**config.mk**
```make
export PLATFORM = ihp-sg13g2
export DESIGN_NAME = modexp_sequencer_flat
export DESIGN_NICKNAME = d
export VERILOG_FILES = /design/src/rtl/modexp_sequencer_if.sv /design/src/rtl/modexp_sequencer.sv /design/src/flat_wrapper.sv
export SDC_FILE = /design/constraint.sdc
export NUM_CORES = 1
export LEC_CHECK = 0
export BUFFER_PORTS_ARGS = -buffer_cell sg13g2_buf_4
export CORE_MARGIN = 20
export CORE_UTILIZATION = 56
export DETAILED_ROUTE_END_ITERATION = 6
export GPL_TIMING_DRIVEN = 0
export PLACE_DENSITY_LB_ADDON = 0.1
export SLEW_MARGIN = 20
export SYNTH_ARGS = -nofsm -noshare
export SYNTH_HDL_FRONTEND = slang
export SYNTH_SLANG_ARGS = --single-unit
```
**constraint.sdc**
```tcl
create_clock -name clk -period 2 [get_ports clk]
set_clock_uncertainty 0.15 [all_clocks]
set_input_delay 0.2 -clock clk [delete_from_list [all_inputs] [get_ports clk]]
set_output_delay 0.2 -clock clk [all_outputs]
set_load 0.005 [all_outputs]
```
**src/rtl/modexp_sequencer_if.sv**
```systemverilog
// Handshake and status bundle between the exponentiation sequencer and its environment
// (command port, modular multiplier, accumulator strobes).
interface modexp_sequencer_if #(
    parameter int unsigned W  = 64,
    parameter int unsigned LW = 32
) ();

    logic          start;
    logic [W-1:0]  exp;
    logic          mul_done;
    logic          mul_start;
    logic          mul_op;
    logic          acc_load_base;
    logic          acc_load_one;
    logic [LW-1:0] msb_idx;
    logic          busy;
    logic          done;

    // Environment side: command source, multiplier response and datapath observer.
    modport master (
        output start,
        output exp,
        output mul_done,
        input  mul_start,
        input  mul_op,
        input  acc_load_base,
        input  acc_load_one,
        input  msb_idx,
        input  busy,
        input  done
    );

    modport slave (
        input  start,
        input  exp,
        input  mul_done,
        output mul_start,
        output mul_op,
        output acc_load_base,
        output acc_load_one,
        output msb_idx,
        output busy,
        output done
    );

endinterface

```
**src/rtl/modexp_sequencer.sv**
```systemverilog
// Left-to-right square-and-multiply control FSM: serial MSB scan of the exponent, then one
// square per lower bit plus a multiply for each set lower bit, over a start/done handshake.
module modexp_sequencer #(
    parameter int unsigned W  = 64,
    parameter int unsigned LW = 32
) (
    input logic               clk,
    input logic               rst,
    modexp_sequencer_if.slave bus
);

    localparam int unsigned IW = (W > 1) ? $clog2(W) : 1;

    typedef enum logic [3:0] {
        StIdle,
        StScan,
        StZero,
        StInit,
        StSqReq,
        StSqWait,
        StMulReq,
        StMulWait,
        StFin
    } state_e;

    state_e        state_q, state_d;
    logic [W-1:0]  exp_q, exp_d;
    logic [IW-1:0] idx_q, idx_d;
    logic [LW-1:0] msb_q, msb_d;
    logic          mul_op_q, mul_op_d;

    logic mul_start;
    logic acc_load_base;
    logic acc_load_one;
    logic busy;
    logic done;
    logic advance;

    always_ff @(posedge clk) begin
        if (rst) begin
            state_q  <= StIdle;
            exp_q    <= '0;
            idx_q    <= '0;
            msb_q    <= '1;
            mul_op_q <= 1'b0;
        end else begin
            state_q  <= state_d;
            exp_q    <= exp_d;
            idx_q    <= idx_d;
            msb_q    <= msb_d;
            mul_op_q <= mul_op_d;
        end
    end

    always_comb begin
        state_d       = state_q;
        exp_d         = exp_q;
        idx_d         = idx_q;
        msb_d         = msb_q;
        mul_op_d      = mul_op_q;
        mul_start     = 1'b0;
        acc_load_base = 1'b0;
        acc_load_one  = 1'b0;
        busy          = 1'b1;
        done          = 1'b0;
        advance       = 1'b0;

        unique case (state_q)
            StIdle: begin
                busy = 1'b0;
                if (bus.start) begin
                    exp_d   = bus.exp;
                    idx_d   = IW'(W - 1);
                    msb_d   = '1;
                    state_d = StScan;
                end
            end
            StScan: begin
                if (exp_q[idx_q]) begin
                    msb_d   = LW'(idx_q);
                    state_d = StInit;
                end else if (idx_q == '0) begin
                    state_d = StZero;
                end else begin
                    idx_d = idx_q - IW'(1);
                end
            end
            StZero: begin
                acc_load_one = 1'b1;
                state_d      = StFin;
            end
            StInit: begin
                acc_load_base = 1'b1;
                if (msb_q == '0) begin
                    state_d = StFin;
                end else begin
                    idx_d   = msb_q[IW-1:0] - IW'(1);
                    state_d = StSqReq;
                end
            end
            StSqReq: begin
                mul_start = 1'b1;
                mul_op_d  = 1'b0;
                state_d   = StSqWait;
            end
            StSqWait: begin
                if (bus.mul_done) begin
                    if (exp_q[idx_q]) begin
                        state_d = StMulReq;
                    end else begin
                        advance = 1'b1;
                    end
                end
            end
            StMulReq: begin
                mul_start = 1'b1;
                mul_op_d  = 1'b1;
                state_d   = StMulWait;
            end
            StMulWait: begin
                if (bus.mul_done) begin
                    advance = 1'b1;
                end
            end
            StFin: begin
                busy    = 1'b0;
                done    = 1'b1;
                state_d = StIdle;
            end
            default: begin
                state_d = StIdle;
            end
        endcase

        // Step to the next lower exponent bit once the current bit's ops are complete.
        if (advance) begin
            if (idx_q == '0) begin
                state_d = StFin;
            end else begin
                idx_d   = idx_q - IW'(1);
                state_d = StSqReq;
            end
        end
    end

    // mul_op follows the request type and otherwise holds, so it is only meaningful with mul_start.
    assign bus.mul_start     = mul_start;
    assign bus.mul_op        = mul_op_d;
    assign bus.acc_load_base = acc_load_base;
    assign bus.acc_load_one  = acc_load_one;
    assign bus.msb_idx       = msb_q;
    assign bus.busy          = busy;
    assign bus.done          = done;

endmodule

```
**src/flat_wrapper.sv**
```systemverilog
// flat-port wrapper written by rule: the top's interface ports become plain ports
module modexp_sequencer_flat 
#(
    parameter int unsigned W  = 64,
    parameter int unsigned LW = 32
)
  (clk, rst, bus_start, bus_exp, bus_mul_done, bus_mul_start, bus_mul_op, bus_acc_load_base, bus_acc_load_one, bus_msb_idx, bus_busy, bus_done);
  modexp_sequencer_if #(.W(W), .LW(LW)) bus_i ();
  input logic clk;
  input logic rst;
  input wire logic [$bits(bus_i.start)-1:0] bus_start;
  input wire logic [$bits(bus_i.exp)-1:0] bus_exp;
  input wire logic [$bits(bus_i.mul_done)-1:0] bus_mul_done;
  output wire logic [$bits(bus_i.mul_start)-1:0] bus_mul_start;
  output wire logic [$bits(bus_i.mul_op)-1:0] bus_mul_op;
  output wire logic [$bits(bus_i.acc_load_base)-1:0] bus_acc_load_base;
  output wire logic [$bits(bus_i.acc_load_one)-1:0] bus_acc_load_one;
  output wire logic [$bits(bus_i.msb_idx)-1:0] bus_msb_idx;
  output wire logic [$bits(bus_i.busy)-1:0] bus_busy;
  output wire logic [$bits(bus_i.done)-1:0] bus_done;
  assign bus_i.start = bus_start;
  assign bus_i.exp = bus_exp;
  assign bus_i.mul_done = bus_mul_done;
  assign bus_mul_start = bus_i.mul_start;
  assign bus_mul_op = bus_i.mul_op;
  assign bus_acc_load_base = bus_i.acc_load_base;
  assign bus_acc_load_one = bus_i.acc_load_one;
  assign bus_msb_idx = bus_i.msb_idx;
  assign bus_busy = bus_i.busy;
  assign bus_done = bus_i.done;
  modexp_sequencer #(.W(W), .LW(LW)) u_core (.clk(clk), .rst(rst), .bus(bus_i));
endmodule
```
# Word-level counts from Yosys, hierarchy flattened
# Index checks and enable logic that the tools add are counted.
# classes
addsub,2
order_cmp,1
eq_ne,15
muxes,31
n_reduce_logical,9
# ops
op,n
$mux 32,2
$pmux 32 s2,1
$mux 6,6
$logic_not 32->1,1
$mux 4,8
$pmux 4 s8,1
$pmux 6 s3,1
$eq 4x3->1 const B,4
$sub 6x1->6 const B,2
$mux 1,9
$eq 4x2->1 const B,2
$lt 6x7->1 const B,1
$bmux 1 s6,1
$logic_not 6->1,1
$ne 3x2->1 const B,2
$reduce_and 5->1,1
$eq 4x1->1 const B,1
$eq 4x4->1 const B,1
$logic_not 4->1,1
$ne 2x1->1 const B,2
$ne 4x1->1 const B,1
$pmux 1 s2,2
$reduce_or 2->1,2
$ne 3x1->1 const B,1
4 further kinds,4
# totals
regBits,107
output_inout_bits,38

# Logic depth before layout (Yosys ltp)
# Gate-level depths: netlist (run 1).
# logic_depth
depth_word,7
depth_mapped,13
depth_no_buf,8

# Worst setup path after synthesis (run 1)
# No wires, ideal clock.
# synth_timing
path_type,reg-to-reg
from,register u_core.idx_q[2]
to,register u_core.msb_q[4] (netlist: u_core.bus.msb_idx[4])
setup_ps,126
arrival_time_ps,1514
t_required_ps,1724
path_slack_ps,210
path_stages_with_launch,13
period_less_slack_ps,1790
cell_sequence,dfrbpq_1 -> buf_16 -> buf_16 -> mux2_1 -> mux2_1 -> a221oi_1 -> a221oi_1 -> nor4_2 -> buf_8 -> o21ai_1 -> buf_8 -> and3_1 -> o21ai_1
# synth_via
elab_chain_len,4
# synth_rtl
item,line_no,text
from (decl),modexp_sequencer.sv:28,"logic [IW-1:0] idx_q, idx_d;"
from (signal assigned),modexp_sequencer.sv:49,idx_q <= idx_d;
$bmux 1 s6,modexp_sequencer.sv:79,if (exp_q[idx_q]) begin
$mux 1 (not written as such),modexp_sequencer.sv:79,
$ne 2x1->1 (no line),n/a,
$reduce_and 3->1 (no line),n/a,
to (signal assigned),modexp_sequencer.sv:50,msb_q <= msb_d;
to (decl),modexp_sequencer.sv:29,"logic [LW-1:0] msb_q, msb_d;"
# No other way between the ends. The select of a mux whose other input is x is not followed.
# A chain may end at the register's enable or synchronous reset.

# Worst setup path after layout (run 1)
# Ends and elaborated chain as after synthesis.

==> run summary, run 1 <==
Final Slew Violations = 0
first drt pass iteration count = 4
routed length on Metal3 = 8530 µm
maximum net fanout on the critical path = 8
vertical die dimension = 164 µm
routed wl Metal4 = 1030 µm
setup repair after global routing missed its margin = true
Design Area, Final = 0.0130 mm²
count of port buffers added during placement = 105
global-route wire length before repair = 35,300 µm
syn avg cell area = 15.9 µm²
power after layout = 5.92 mW
maximum operating frequency = 474 MHz
most common library cell in the layout ignoring fill and taps = sg13g2_nand2_1
WP data required = 2.07 ns
number of distinct library cells after synthesis = 33
Core Footprint = 0.0150 mm²
area used by sequential logic in the layout = 0.00402 mm²
master cell of the clock root buffer = sg13g2_buf_4
Fill cells = 448
result of the run = complete, but fails checks
count of nets left with antenna violations after detail routing = 0
antenna cells = 0
number of max-fanout violations in the final report = 1
period utilization = 105%
post-route worst hold slack = 0.113 ns
cell area after synthesis = 0.00863 mm²
count of max-cap constraint violations = 0
total setup violations reported at the end of the flow = 15
detailed-route wire length = 22,700 µm
ratio of cells with drive above 1 in the final layout = 21.4%
Critical R2R Capture = u_core.bus.msb_idx[4]
pin count of the biggest net entering global routing = 17
power per standard cell area = 455 mW/mm²
hold-critical path endpoint = u_core.state_q[3]
initial standard-cell utilization of the core = 57.6%
final non-filler cell total = 886
most frequent cells in the layout = sg13g2_nand2_1, sg13g2_buf_4, sg13g2_buf_1
number of global-route vias before repair = 5,009
delay of the slowest cell on the worst path = 0.21 ns
clock tree from TritonCTS = done
Min-Delay Path Class = input pin to register
total number of vias = 4,979
violated checks = fanout limit, setup timing
transition time at the pin with the least slew margin = 0.311 ns
Util after Layout = 86.9%
Data arrival, critical path = 2.17 ns
Metal2 Wirelength = 13,100 µm
leading cell types by total area after synthesis = sg13g2_dfrbpq_1, sg13g2_nand2_1, sg13g2_a21oi_1
top cell type's share of synthesized area = 46.5%
Tap Cells = 0
number of core rows = 32
crit start category = register
flip-flop and latch count after synthesis = 82
register area share after synthesis = 46.5%
average vias per placed instance = 5.62
Area Growth Syn to Fin = 50.7%
most numerous cell on the critical path = sg13g2_buf_16
worst ir drop on vdd = 6.78 mV
Layout Nets = 942
LEAKAGE = 259 nW
combined area of the multi-input logic cells = 0.00383 mm²
buffer depth of the longest clock path = 2
TritonCTS buffer count = 17
routed length per instance = 25.6 µm
remaining global-route overflow = 0
Area after DPL = 0.0110 mm²
start point of the worst hold path = bus_mul_done
DP Worst Slack = -0.860 ns
Crit path buffers/inverters = 9
placed instance count = 766
combined global-route utilization of all metal layers = 11.6%
Die Outline Area = 0.0270 mm²
warning count from the yosys run = 1
r2r startpoint = u_core.idx_q[2]
hold depth = 6
GPL Wtd Cong = 0.539
cells on worst reg2reg path = 17
final setup margin = -0.108 ns
Max transition margin = 87.6%
slowest CP cell = sg13g2_dfrbpq_2
family with the most delay on the worst path = buffers and inverters
initial antenna violation count = 0
clock latency reported for the late side of the worst-skew pair = 0.33 ns
type of the setup path with the least slack = register to register
Stages on worst setup path = 17
number of H-tree levels = 4
final hold violations = 0
post-synth top area cell = sg13g2_dfrbpq_1
Worst setup EP type = register
die outline width = 164 µm
top-level I/O count = 106
clock slew at the register clock pins of the worst setup and hold paths = 0.04 ns
detailed placer's ending HPWL = 15,700 µm
minimum setup slack among reg-to-reg paths = -0.11 ns
Sink Count = 82
DRC viols = 0
Post-synth top flop = sg13g2_dfrbpq_1
startpoint of the most critical setup path = u_core.idx_q[2]
final sum of negative setup slack = -0.956 ns
ordered list of cells on the worst path = buf_16 > buf_16 > buf_16 > buf_16 > buf_1 > mux4_1 > mux2_1 > nor2_2 > nor4_2 > nor4_2 > buf_2 > buf_16 > o21ai_1 > buf_8 > buf_16 > and3_1 > o21ai_1
synthesized instance count = 543
final critical-path required period = 2.11 ns
violation count after the first detailed-routing iteration = 337
## layout make-up
cell class	instances	share of cell area, %
multi-input combinational	381	29.4
tie	82	4.57
clock inverter	14	0.586
sequential	82	30.9
inverter	11	0.516
timing repair buffer	234	25.6
clock buffer	17	3.01
buffer	65	5.40
## tightest hold or removal path: cells and delay by family
kind	cells	cell delay, ns
AND/OR/NAND/NOR	3	0.19
AO/OA/AOI/OAI	1	0.06
buffers and inverters	2	0.12
## what timing repair did
action,CTS,global route
gates cloned,0,0
pin swaps,15,20
hold buffers,66,0
endpoints found under the hold margin,72,0
endpoints found under the setup margin,49,49
gates resized for setup,32,22
setup buffers,22,8
## logic make-up (layout without fill, tap and decap cells)
logic type	Yosys count	in the layout	share of synthesized area, %
muxes	29	29	8.32
buffers and inverters	79	341	9.81
xor gates and xnor gates	2	2	0.336
other	1	82	0.0841
DFF	82	82	46.5
and+or+nand+nor	231	231	21.7
AOI/OAI and AO/OA	119	119	13.3
## Yosys cell counts (2+ instances only)
library cell and count:
sg13g2_buf_4 3, sg13g2_inv_1 7, sg13g2_mux4_1 9, sg13g2_and2_1 12, sg13g2_buf_16 4, sg13g2_o21ai_1 23, sg13g2_a221oi_1 9, sg13g2_inv_2 4
sg13g2_dfrbpq_1 82, sg13g2_buf_8 6, sg13g2_nor2b_1 9, sg13g2_mux2_2 7, sg13g2_buf_2 8, sg13g2_nand3b_1 2, sg13g2_nor3_1 11, sg13g2_and3_1 7
sg13g2_nor2_1 18, sg13g2_buf_1 47, sg13g2_mux2_1 13, sg13g2_nand3_1 7, sg13g2_xor2_1 2, sg13g2_nand2b_1 9, sg13g2_a21o_1 4, sg13g2_nor4_1 6
sg13g2_a21oi_1 82, sg13g2_or2_1 4, sg13g2_nand2_1 142
## metal layers
metal / GRT usage, % / share of wire, % / vias to the layer above
Metal1: - / - / 2478
Metal3: 15.4 / 38 / 188
Metal5: 0 / 0.0088 / -
Metal4: 0.325 / 4.6 / 2
Metal2: 32.6 / 58 / 2311
## how the worst max path moves through the flow
stage	to	slack, ns
after global placement	u_core.bus.msb_idx[4]	0.04
after global routing	u_core.bus.msb_idx[2]	-0.19
after floorplan	u_core.bus.msb_idx[4]	0.21
after CTS	u_core.bus.msb_idx[4]	-0.08
after detailed placement	u_core.bus.msb_idx[4]	-0.86
final	u_core.bus.msb_idx[4]	-0.11
## registers in the layout, indices dropped and copies added (netlist names)
signal              count
u_core.exp_q           64
u_core.bus.msb_idx      7
u_core.idx_q            6
u_core.state_q          4
u_core.mul_op_q         1
## power breakdown
group          switching, mW  total (mW)  internal, mW
combinational          0.985        2.22          1.24
sequential             0.101        2.60          2.50
clock                  0.468        1.09         0.624
Power figures use the tool's default switching activity.
==> run 2: changes to the inputs <==
--- a/config.mk
+++ b/config.mk
@@ -6,11 +6,14 @@
 export NUM_CORES = 1
 export LEC_CHECK = 0
 export BUFFER_PORTS_ARGS = -buffer_cell sg13g2_buf_4
+export CELL_PAD_IN_SITES_DETAIL_PLACEMENT = 1
+export CELL_PAD_IN_SITES_GLOBAL_PLACEMENT = 2
 export CORE_MARGIN = 20
-export CORE_UTILIZATION = 56
+export CORE_UTILIZATION = 36
 export DETAILED_ROUTE_END_ITERATION = 6
 export GPL_TIMING_DRIVEN = 0
 export PLACE_DENSITY_LB_ADDON = 0.1
+export RECOVER_POWER = 25
 export SLEW_MARGIN = 20
 export SYNTH_ARGS = -nofsm -noshare
 export SYNTH_HDL_FRONTEND = slang
==> run 2 against run 1 <==
  * The run still ends with fanout limit, setup timing unresolved
  * Final cell count fell by 1.0%
  * Worst setup slack better by 0.058 ns
  * Routed wire length is 2.9% higher
  * Die area grew 41%
  * Critical path depth decreased by 2
  * Non-clock buffer count decreased by 9
  * Flip-flop and latch count unchanged
  * Critical path type unchanged
  * Highest routed layer is now Metal4
==> run summary, run 2 (same netlist as run 1, synthesis figures left out) <==
result of the run = complete, but fails checks
violated checks = fanout limit, setup timing
slowest CP cell = sg13g2_dfrbpq_2
transition time at the pin with the least slew margin = 0.287 ns (-0.0240 ns)
initial antenna violation count = 0 (unchanged)
violation count after the first detailed-routing iteration = 233 (-31%)
number of core rows = 40 (+25%)
most numerous cell on the critical path = sg13g2_buf_16
vertical die dimension = 195 µm (+19%)
count of port buffers added during placement = 105 (unchanged)
maximum net fanout on the critical path = 8 (unchanged)
remaining global-route overflow = 0 (unchanged)
antenna cells = 0 (unchanged)
ratio of cells with drive above 1 in the final layout = 18.4% (-3.1 points)
TritonCTS buffer count = 17 (unchanged)
final setup margin = -0.0495 ns (+0.0583 ns)
WP data required = 2.02 ns (-0.05 ns)
LEAKAGE = 654 nW (+150%)
buffer depth of the longest clock path = 2 (unchanged)
total setup violations reported at the end of the flow = 10 (-5)
most common library cell in the layout ignoring fill and taps = sg13g2_nand2_1
global-route wire length before repair = 36,200 µm (+2.6%)
die outline width = 195 µm (+19%)
count of max-cap constraint violations = 0 (unchanged)
master cell of the clock root buffer = sg13g2_buf_8
Die Outline Area = 0.0380 mm² (+41%)
pin count of the biggest net entering global routing = 17 (unchanged)
Core Footprint = 0.0234 mm² (+56%)
Layout Nets = 933 (-0.96%)
count of nets left with antenna violations after detail routing = 0 (unchanged)
average vias per placed instance = 5.20 (-7.4%)
detailed-route wire length = 23,300 µm (+2.9%)
Worst setup EP type = register
ordered list of cells on the worst path = buf_16 > buf_16 > buf_16 > buf_16 > mux2_1 > a221oi_1 > a221oi_1 > nor4_2 > buf_8 > buf_16 > o21ai_1 > buf_8 > buf_16 > and3_1 > o21ai_1
Final Slew Violations = 0 (unchanged)
power after layout = 6.54 mW (+10%)
minimum setup slack among reg-to-reg paths = -0.05 ns (+0.06 ns)
clock tree from TritonCTS = done
Util after Layout = 56.7% (-30 points)
routed length per instance = 26.6 µm (+3.9%)
clock slew at the register clock pins of the worst setup and hold paths = 0.03 ns (about the same)
maximum operating frequency = 488 MHz (+2.8%)
number of global-route vias before repair = 5,067 (+1.2%)
type of the setup path with the least slack = register to register
Tap Cells = 0 (unchanged)
hold-critical path endpoint = u_core.state_q[0]
crit start category = register
total number of vias = 4,564 (-8.3%)
clock latency reported for the late side of the worst-skew pair = 0.30 ns (-0.03 ns)
Area Growth Syn to Fin = 53.4%
Data arrival, critical path = 2.07 ns (-0.10 ns)
hold depth = 4 (-2)
final sum of negative setup slack = -0.275 ns (+0.681 ns)
setup repair after global routing missed its margin = true
combined global-route utilization of all metal layers = 8.35% (-3.2 points)
Critical R2R Capture = u_core.bus.msb_idx[4]
number of max-fanout violations in the final report = 1 (unchanged)
start point of the worst hold path = bus_start
worst ir drop on vdd = 12.7 mV (+87%)
number of H-tree levels = 4 (unchanged)
cells on worst reg2reg path = 15 (-2)
Top reg by flops = u_core.exp_q
r2r startpoint = u_core.idx_q[2]
final hold violations = 0 (unchanged)
detailed placer's ending HPWL = 17,900 µm (+14%)
Max transition margin = 88.5% (+0.96 points)
post-route worst hold slack = 0.0331 ns (-0.0803 ns)
DRC viols = 0 (unchanged)
delay of the slowest cell on the worst path = 0.21 ns (about the same)
number of flip-flops in the largest register = 64 (unchanged)
top-level I/O count = 106 (unchanged)
Min-Delay Path Class = input pin to register
first drt pass iteration count = 4 (unchanged)
period utilization = 102% (-2.9 points)
Sink Count = 82 (unchanged)
most frequent cells in the layout = sg13g2_nand2_1, sg13g2_buf_4, sg13g2_buf_1
Fill cells = 1,561 (+250%)
GPL Wtd Cong = 0.601 (+11%)
final critical-path required period = 2.05 ns (-0.0583 ns)
initial standard-cell utilization of the core = 36.9% (-21 points)
power per standard cell area = 493 mW/mm² (+8.5%)
==> run 2: how the worst max path moves through the flow <==
| stage | slack, ns | startpoint | cells after the start | end |
|---|---|---|---|---|
| 2_1_floorplan | 0.21 | u_core.idx_q[2] | 12 | u_core.bus.msb_idx[4] |
| 3_3_place_gp | -0.04 | u_core.idx_q[2] | 13 | u_core.bus.msb_idx[4] |
| 3_5_place_dp | -1.03 | u_core.idx_q[2] | 17 | u_core.bus.msb_idx[4] |
| 4_1_cts | -0.07 | u_core.idx_q[2] | 15 | u_core.bus.msb_idx[4] |
| 5_1_grt | -0.15 | u_core.idx_q[2] | 15 | u_core.bus.msb_idx[4] |
| 6_report | -0.05 | u_core.idx_q[2] | 15 | u_core.bus.msb_idx[4] |
==> run 2: worst max-delay path: cells and delay by family, from the launching register on <==
kind	cells	cell delay, ns
buffers and inverters	8	0.66
flip-flops	1	0.21
AO/OA/AOI/OAI	4	0.46
multiplexers	1	0.17
AND/OR/NAND/NOR	2	0.27
==> run 2: repair_timing <==
action                                  in CTS  in global routing
hold endpoints to repair                    71                  0
setup buffers                               11                  6
resized for setup                           35                 13
pin swaps                                   16                 15
endpoints found under the setup margin      50                 48
hold buffers                                65                  0
==> run 2: per-stage QoR <==
| stage | instance area (µm²) | cells | worst slack (ns) |
|---|---|---|---|
| floorplan | 9220 | 624 | 0.210 |
| global placement | 10700 | 729 | -0.0429 |
| detailed placement | 11000 | 766 | -1.03 |
| CTS | 13200 | 871 | -0.0661 |
| global route | 13200 | 877 | -0.148 |
| finish | 13200 | 877 | -0.0495 |
==> run 2: final cells by class <==
| cell class | count | area [µm²] | share of cell area [%] |
|---|---|---|---|
| sequential | 82 | 4020 | 30.4 |
| multi-input combinational | 381 | 3800 | 28.7 |
| timing repair buffer | 224 | 3220 | 24.3 |
| clock buffer | 17 | 749 | 5.66 |
| buffer | 66 | 724 | 5.47 |
| tie | 82 | 595 | 4.49 |
| clock inverter | 14 | 76.2 | 0.575 |
| inverter | 11 | 67.1 | 0.507 |
==> run 2: metal layers <==
layer | share of wire, % | up-vias | track usage [%] | routed length (µm)
Metal1 | - | 2466 | - | -
Metal2 | 56 | 2045 | 21.8 | 13100
Metal3 | 42 | 53 | 12.6 | 9810
Metal4 | 1.8 | 0 | 0.0930 | 425
Metal5 | 0 | - | 0 | 0
==> run 2: power by group <==
group          total (mW)  internal (mW)  switching [mW]
Sequential           2.60           2.51          0.0965
Clock                1.80           1.22           0.578
Combinational        2.14           1.20           0.939
==> run 3: changes to the inputs <==
==> constraint.sdc (replaced) <==
create_clock -name clk -period 2 [get_ports clk]
set_clock_uncertainty 0.15 [all_clocks]
set_input_delay 0.4 -clock clk [delete_from_list [all_inputs] [get_ports clk]]
set_output_delay 0.4 -clock clk [all_outputs]
set_load 0.1 [all_outputs]
==> run 3 against run 2 <==
  * The flow still finishes with violations (fanout limit, setup timing)
  * Clock power barely moved
  * Core utilization down 4.8 points
  * First-iteration DRC count down 3.4%
  * Die area did not move
  * Critical path depth up 2
  * Worst setup slack worse by 0.052 ns
  * Non-clock buffer count fell by 65
  * Via count is 5.8% lower
  * Routed wire length fell by 4.5%
  * Sequential share of layout area grew 2.8 points
  * Power up 6.1%
  * Critical path type unchanged
  * Largest cell class unchanged
==> run summary, run 3 (same netlist as run 1, synthesis figures left out) <==
number of global-route vias before repair = 4,814 (-5.0%)
final non-filler cell total = 812 (-7.4%)
routed wl Metal4 = 565 µm (+33%)
clock latency reported for the late side of the worst-skew pair = 0.30 ns (about the same)
remaining global-route overflow = 0 (unchanged)
placed instance count = 766 (unchanged)
master cell of the clock root buffer = sg13g2_buf_8
initial antenna violation count = 0 (unchanged)
type of the setup path with the least slack = register to register
total setup violations reported at the end of the flow = 11 (+1)
WP data required = 2.02 ns (about the same)
count of nets left with antenna violations after detail routing = 0 (unchanged)
Max transition margin = 81.8% (-6.7 points)
Crit path buffers/inverters = 9 (+1)
crit start category = register
LEAKAGE = 714 nW (+9.2%)
Min-Delay Path Class = input pin to register
switching share of power = 30.0% (+5.3 points)
Final Slew Violations = 0 (unchanged)
pin count of the biggest net entering global routing = 17 (unchanged)
Data arrival, critical path = 2.12 ns (+0.05 ns)
ordered list of cells on the worst path = buf_8 > buf_16 > buf_8 > or2_1 > o21ai_1 > a221oi_1 > a221oi_1 > buf_1 > buf_1 > buf_1 > buf_1 > buf_1 > buf_1 > o21ai_1 > a21oi_1 > o21ai_1 > a21oi_1
count of max-cap constraint violations = 0 (unchanged)
Tap Cells = 0 (unchanged)
family with the most delay on the worst path = compound AO/OA/AOI/OAI gates
GPL Wtd Cong = 0.603 (+0.47%)
maximum net fanout on the critical path = 8 (unchanged)
routed length per instance = 27.4 µm (+3.1%)
final hold violations = 0 (unchanged)
share of total power in sequential cells = 37.5% (-2.3 points)
violated checks = fanout limit, setup timing
total number of vias = 4,298 (-5.8%)
Int Pwr = 4.85 mW (-1.4%)
average vias per placed instance = 5.29 (+1.7%)
die outline width = 195 µm (unchanged)
global-route wire length before repair = 34,600 µm (-4.4%)
clock slew at the register clock pins of the worst setup and hold paths = 0.03 ns (about the same)
violation count after the first detailed-routing iteration = 225 (-3.4%)
Worst setup EP type = register
routed length on Metal3 = 9460 µm (-3.5%)
detailed-route wire length = 22,300 µm (-4.5%)
Fill cells = 1,596 (+2.2%)
clock tree from TritonCTS = done
period utilization = 105% (+2.6 points)
Core Footprint = 0.0234 mm² (unchanged)
result of the run = complete, but fails checks
delay of the slowest cell on the worst path = 0.25 ns (+0.04 ns)
final setup margin = -0.102 ns (-0.0520 ns)
first drt pass iteration count = 4 (unchanged)
post-route worst hold slack = 0.117 ns (+0.0836 ns)
number of H-tree levels = 4 (unchanged)
transition time at the pin with the least slew margin = 0.456 ns (+0.168 ns)
start point of the worst hold path = bus_exp[32]
number of core rows = 40 (unchanged)
switching power = 2.08 mW (+29%)
startpoint of the most critical setup path = u_core.idx_q[0]
r2r startpoint = u_core.idx_q[0]
count of port buffers added during placement = 105 (unchanged)
most numerous cell on the critical path = sg13g2_buf_1
setup repair after global routing missed its margin = true
top-level I/O count = 106 (unchanged)
number of max-fanout violations in the final report = 1 (unchanged)
ratio of cells with drive above 1 in the final layout = 21.3% (+2.9 points)
combinational share of power = 36.7% (+4.0 points)
power per standard cell area = 573 mW/mm² (+16%)
vertical die dimension = 195 µm (unchanged)
Top reg by flops = u_core.exp_q
antenna cells = 0 (unchanged)
initial standard-cell utilization of the core = 36.9% (unchanged)
worst ir drop on vdd = 14.6 mV (+16%)
Area Growth Syn to Fin = 40.3%
proportion of power drawn by the clock network = 25.8% (-1.7 points)
detailed placer's ending HPWL = 18,000 µm (+0.18%)
maximum operating frequency = 476 MHz (-2.5%)
buffer depth of the longest clock path = 2 (unchanged)
TritonCTS buffer count = 17 (unchanged)
Sink Count = 82 (unchanged)
final critical-path required period = 2.10 ns (+0.0520 ns)
slowest CP cell = sg13g2_a221oi_1
Layout Nets = 868 (-7.0%)
Die Outline Area = 0.0380 mm² (unchanged)
combined global-route utilization of all metal layers = 8.13% (-0.22 points)
Metal2 Wirelength = 12,200 µm (-6.8%)
number of flip-flops in the largest register = 64 (unchanged)
most frequent cells in the layout = sg13g2_nand2_1, sg13g2_buf_4, sg13g2_buf_1
DRC viols = 0 (unchanged)
most common library cell in the layout ignoring fill and taps = sg13g2_nand2_1
post-cts hold buffer count = 0 (-100%)
==> run 3: changes by cell type in the layout (fill, tap and decap cells not counted), sizes merged <==
cell,before,now
dlygate4sd3,65,0
buf,224,242
dlygate4sd2,18,0
==> run 3: worst paths after layout <==
path,end,slack (ns),depth (start not counted)
max reg2reg,u_core.idx_q[5],-0.10,17
min reg2reg,u_core.exp_q[38],0.15,2
max,u_core.idx_q[5],-0.10,17
min,u_core.exp_q[32],0.12,3
==> run 3: metal layers <==
metal | track usage [%] | vias up | share of wire (%)
Metal5 | 0 | - | 0.18
Metal4 | 0.488 | 2 | 2.5
Metal2 | 20.9 | 1901 | 55
Metal3 | 12.2 | 63 | 42
Metal1 | - | 2332 | -
==> run 3: worst min-delay path, cell delays in order <==
cell	delay (ns)
sg13g2_buf_4	0.06
sg13g2_nand2_1	0.03
sg13g2_a21oi_1	0.05
==> run 3: timing repair <==
item	4_1_cts	5_1_grt
gates resized for setup	34	18
setup buffers	16	1
pin swaps	14	13
endpoints found under the setup margin	49	51
==> run 3: area by class of cell <==
type | instances | area, µm² | share of cell area [%]
Clock inverter | 14 | 76.2 | 0.629
Tie cell | 82 | 595 | 4.91
Inverter | 11 | 68.9 | 0.569
Buffer | 66 | 708 | 5.84
Clock buffer | 17 | 749 | 6.18
Sequential cell | 82 | 4020 | 33.2
Timing Repair Buffer | 159 | 2090 | 17.2
Multi-Input combinational cell | 381 | 3810 | 31.5
==> run 3: power groups by stage <==
stage / logic (mW) / clock network, mW / registers (mW)
after floorplan: 1.61 / 0 / 2.67
after global placement: 2.24 / 0 / 2.63
after detailed placement: 2.36 / 0 / 2.62
after CTS: 2.56 / 1.82 / 2.60
after global routing: 2.74 / 1.89 / 2.62
final: 2.55 / 1.79 / 2.60
==> run 3: through the flow <==
stage          utilization [%]  cell area (µm²)  setup TNS [ns]  power (mW)  worst slack (ns)
2_1_floorplan                -             9230               0        4.28             0.187
3_3_place_gp              46.0            10800         -0.0637        4.86           -0.0404
3_5_place_dp              47.2            11000          -19.70        4.98             -1.05
4_1_cts                   52.0            12200          -0.300        6.99           -0.0678
5_1_grt                   51.8            12100           -5.06        7.25            -0.213
6_report                  51.8            12100          -0.457        6.94            -0.102
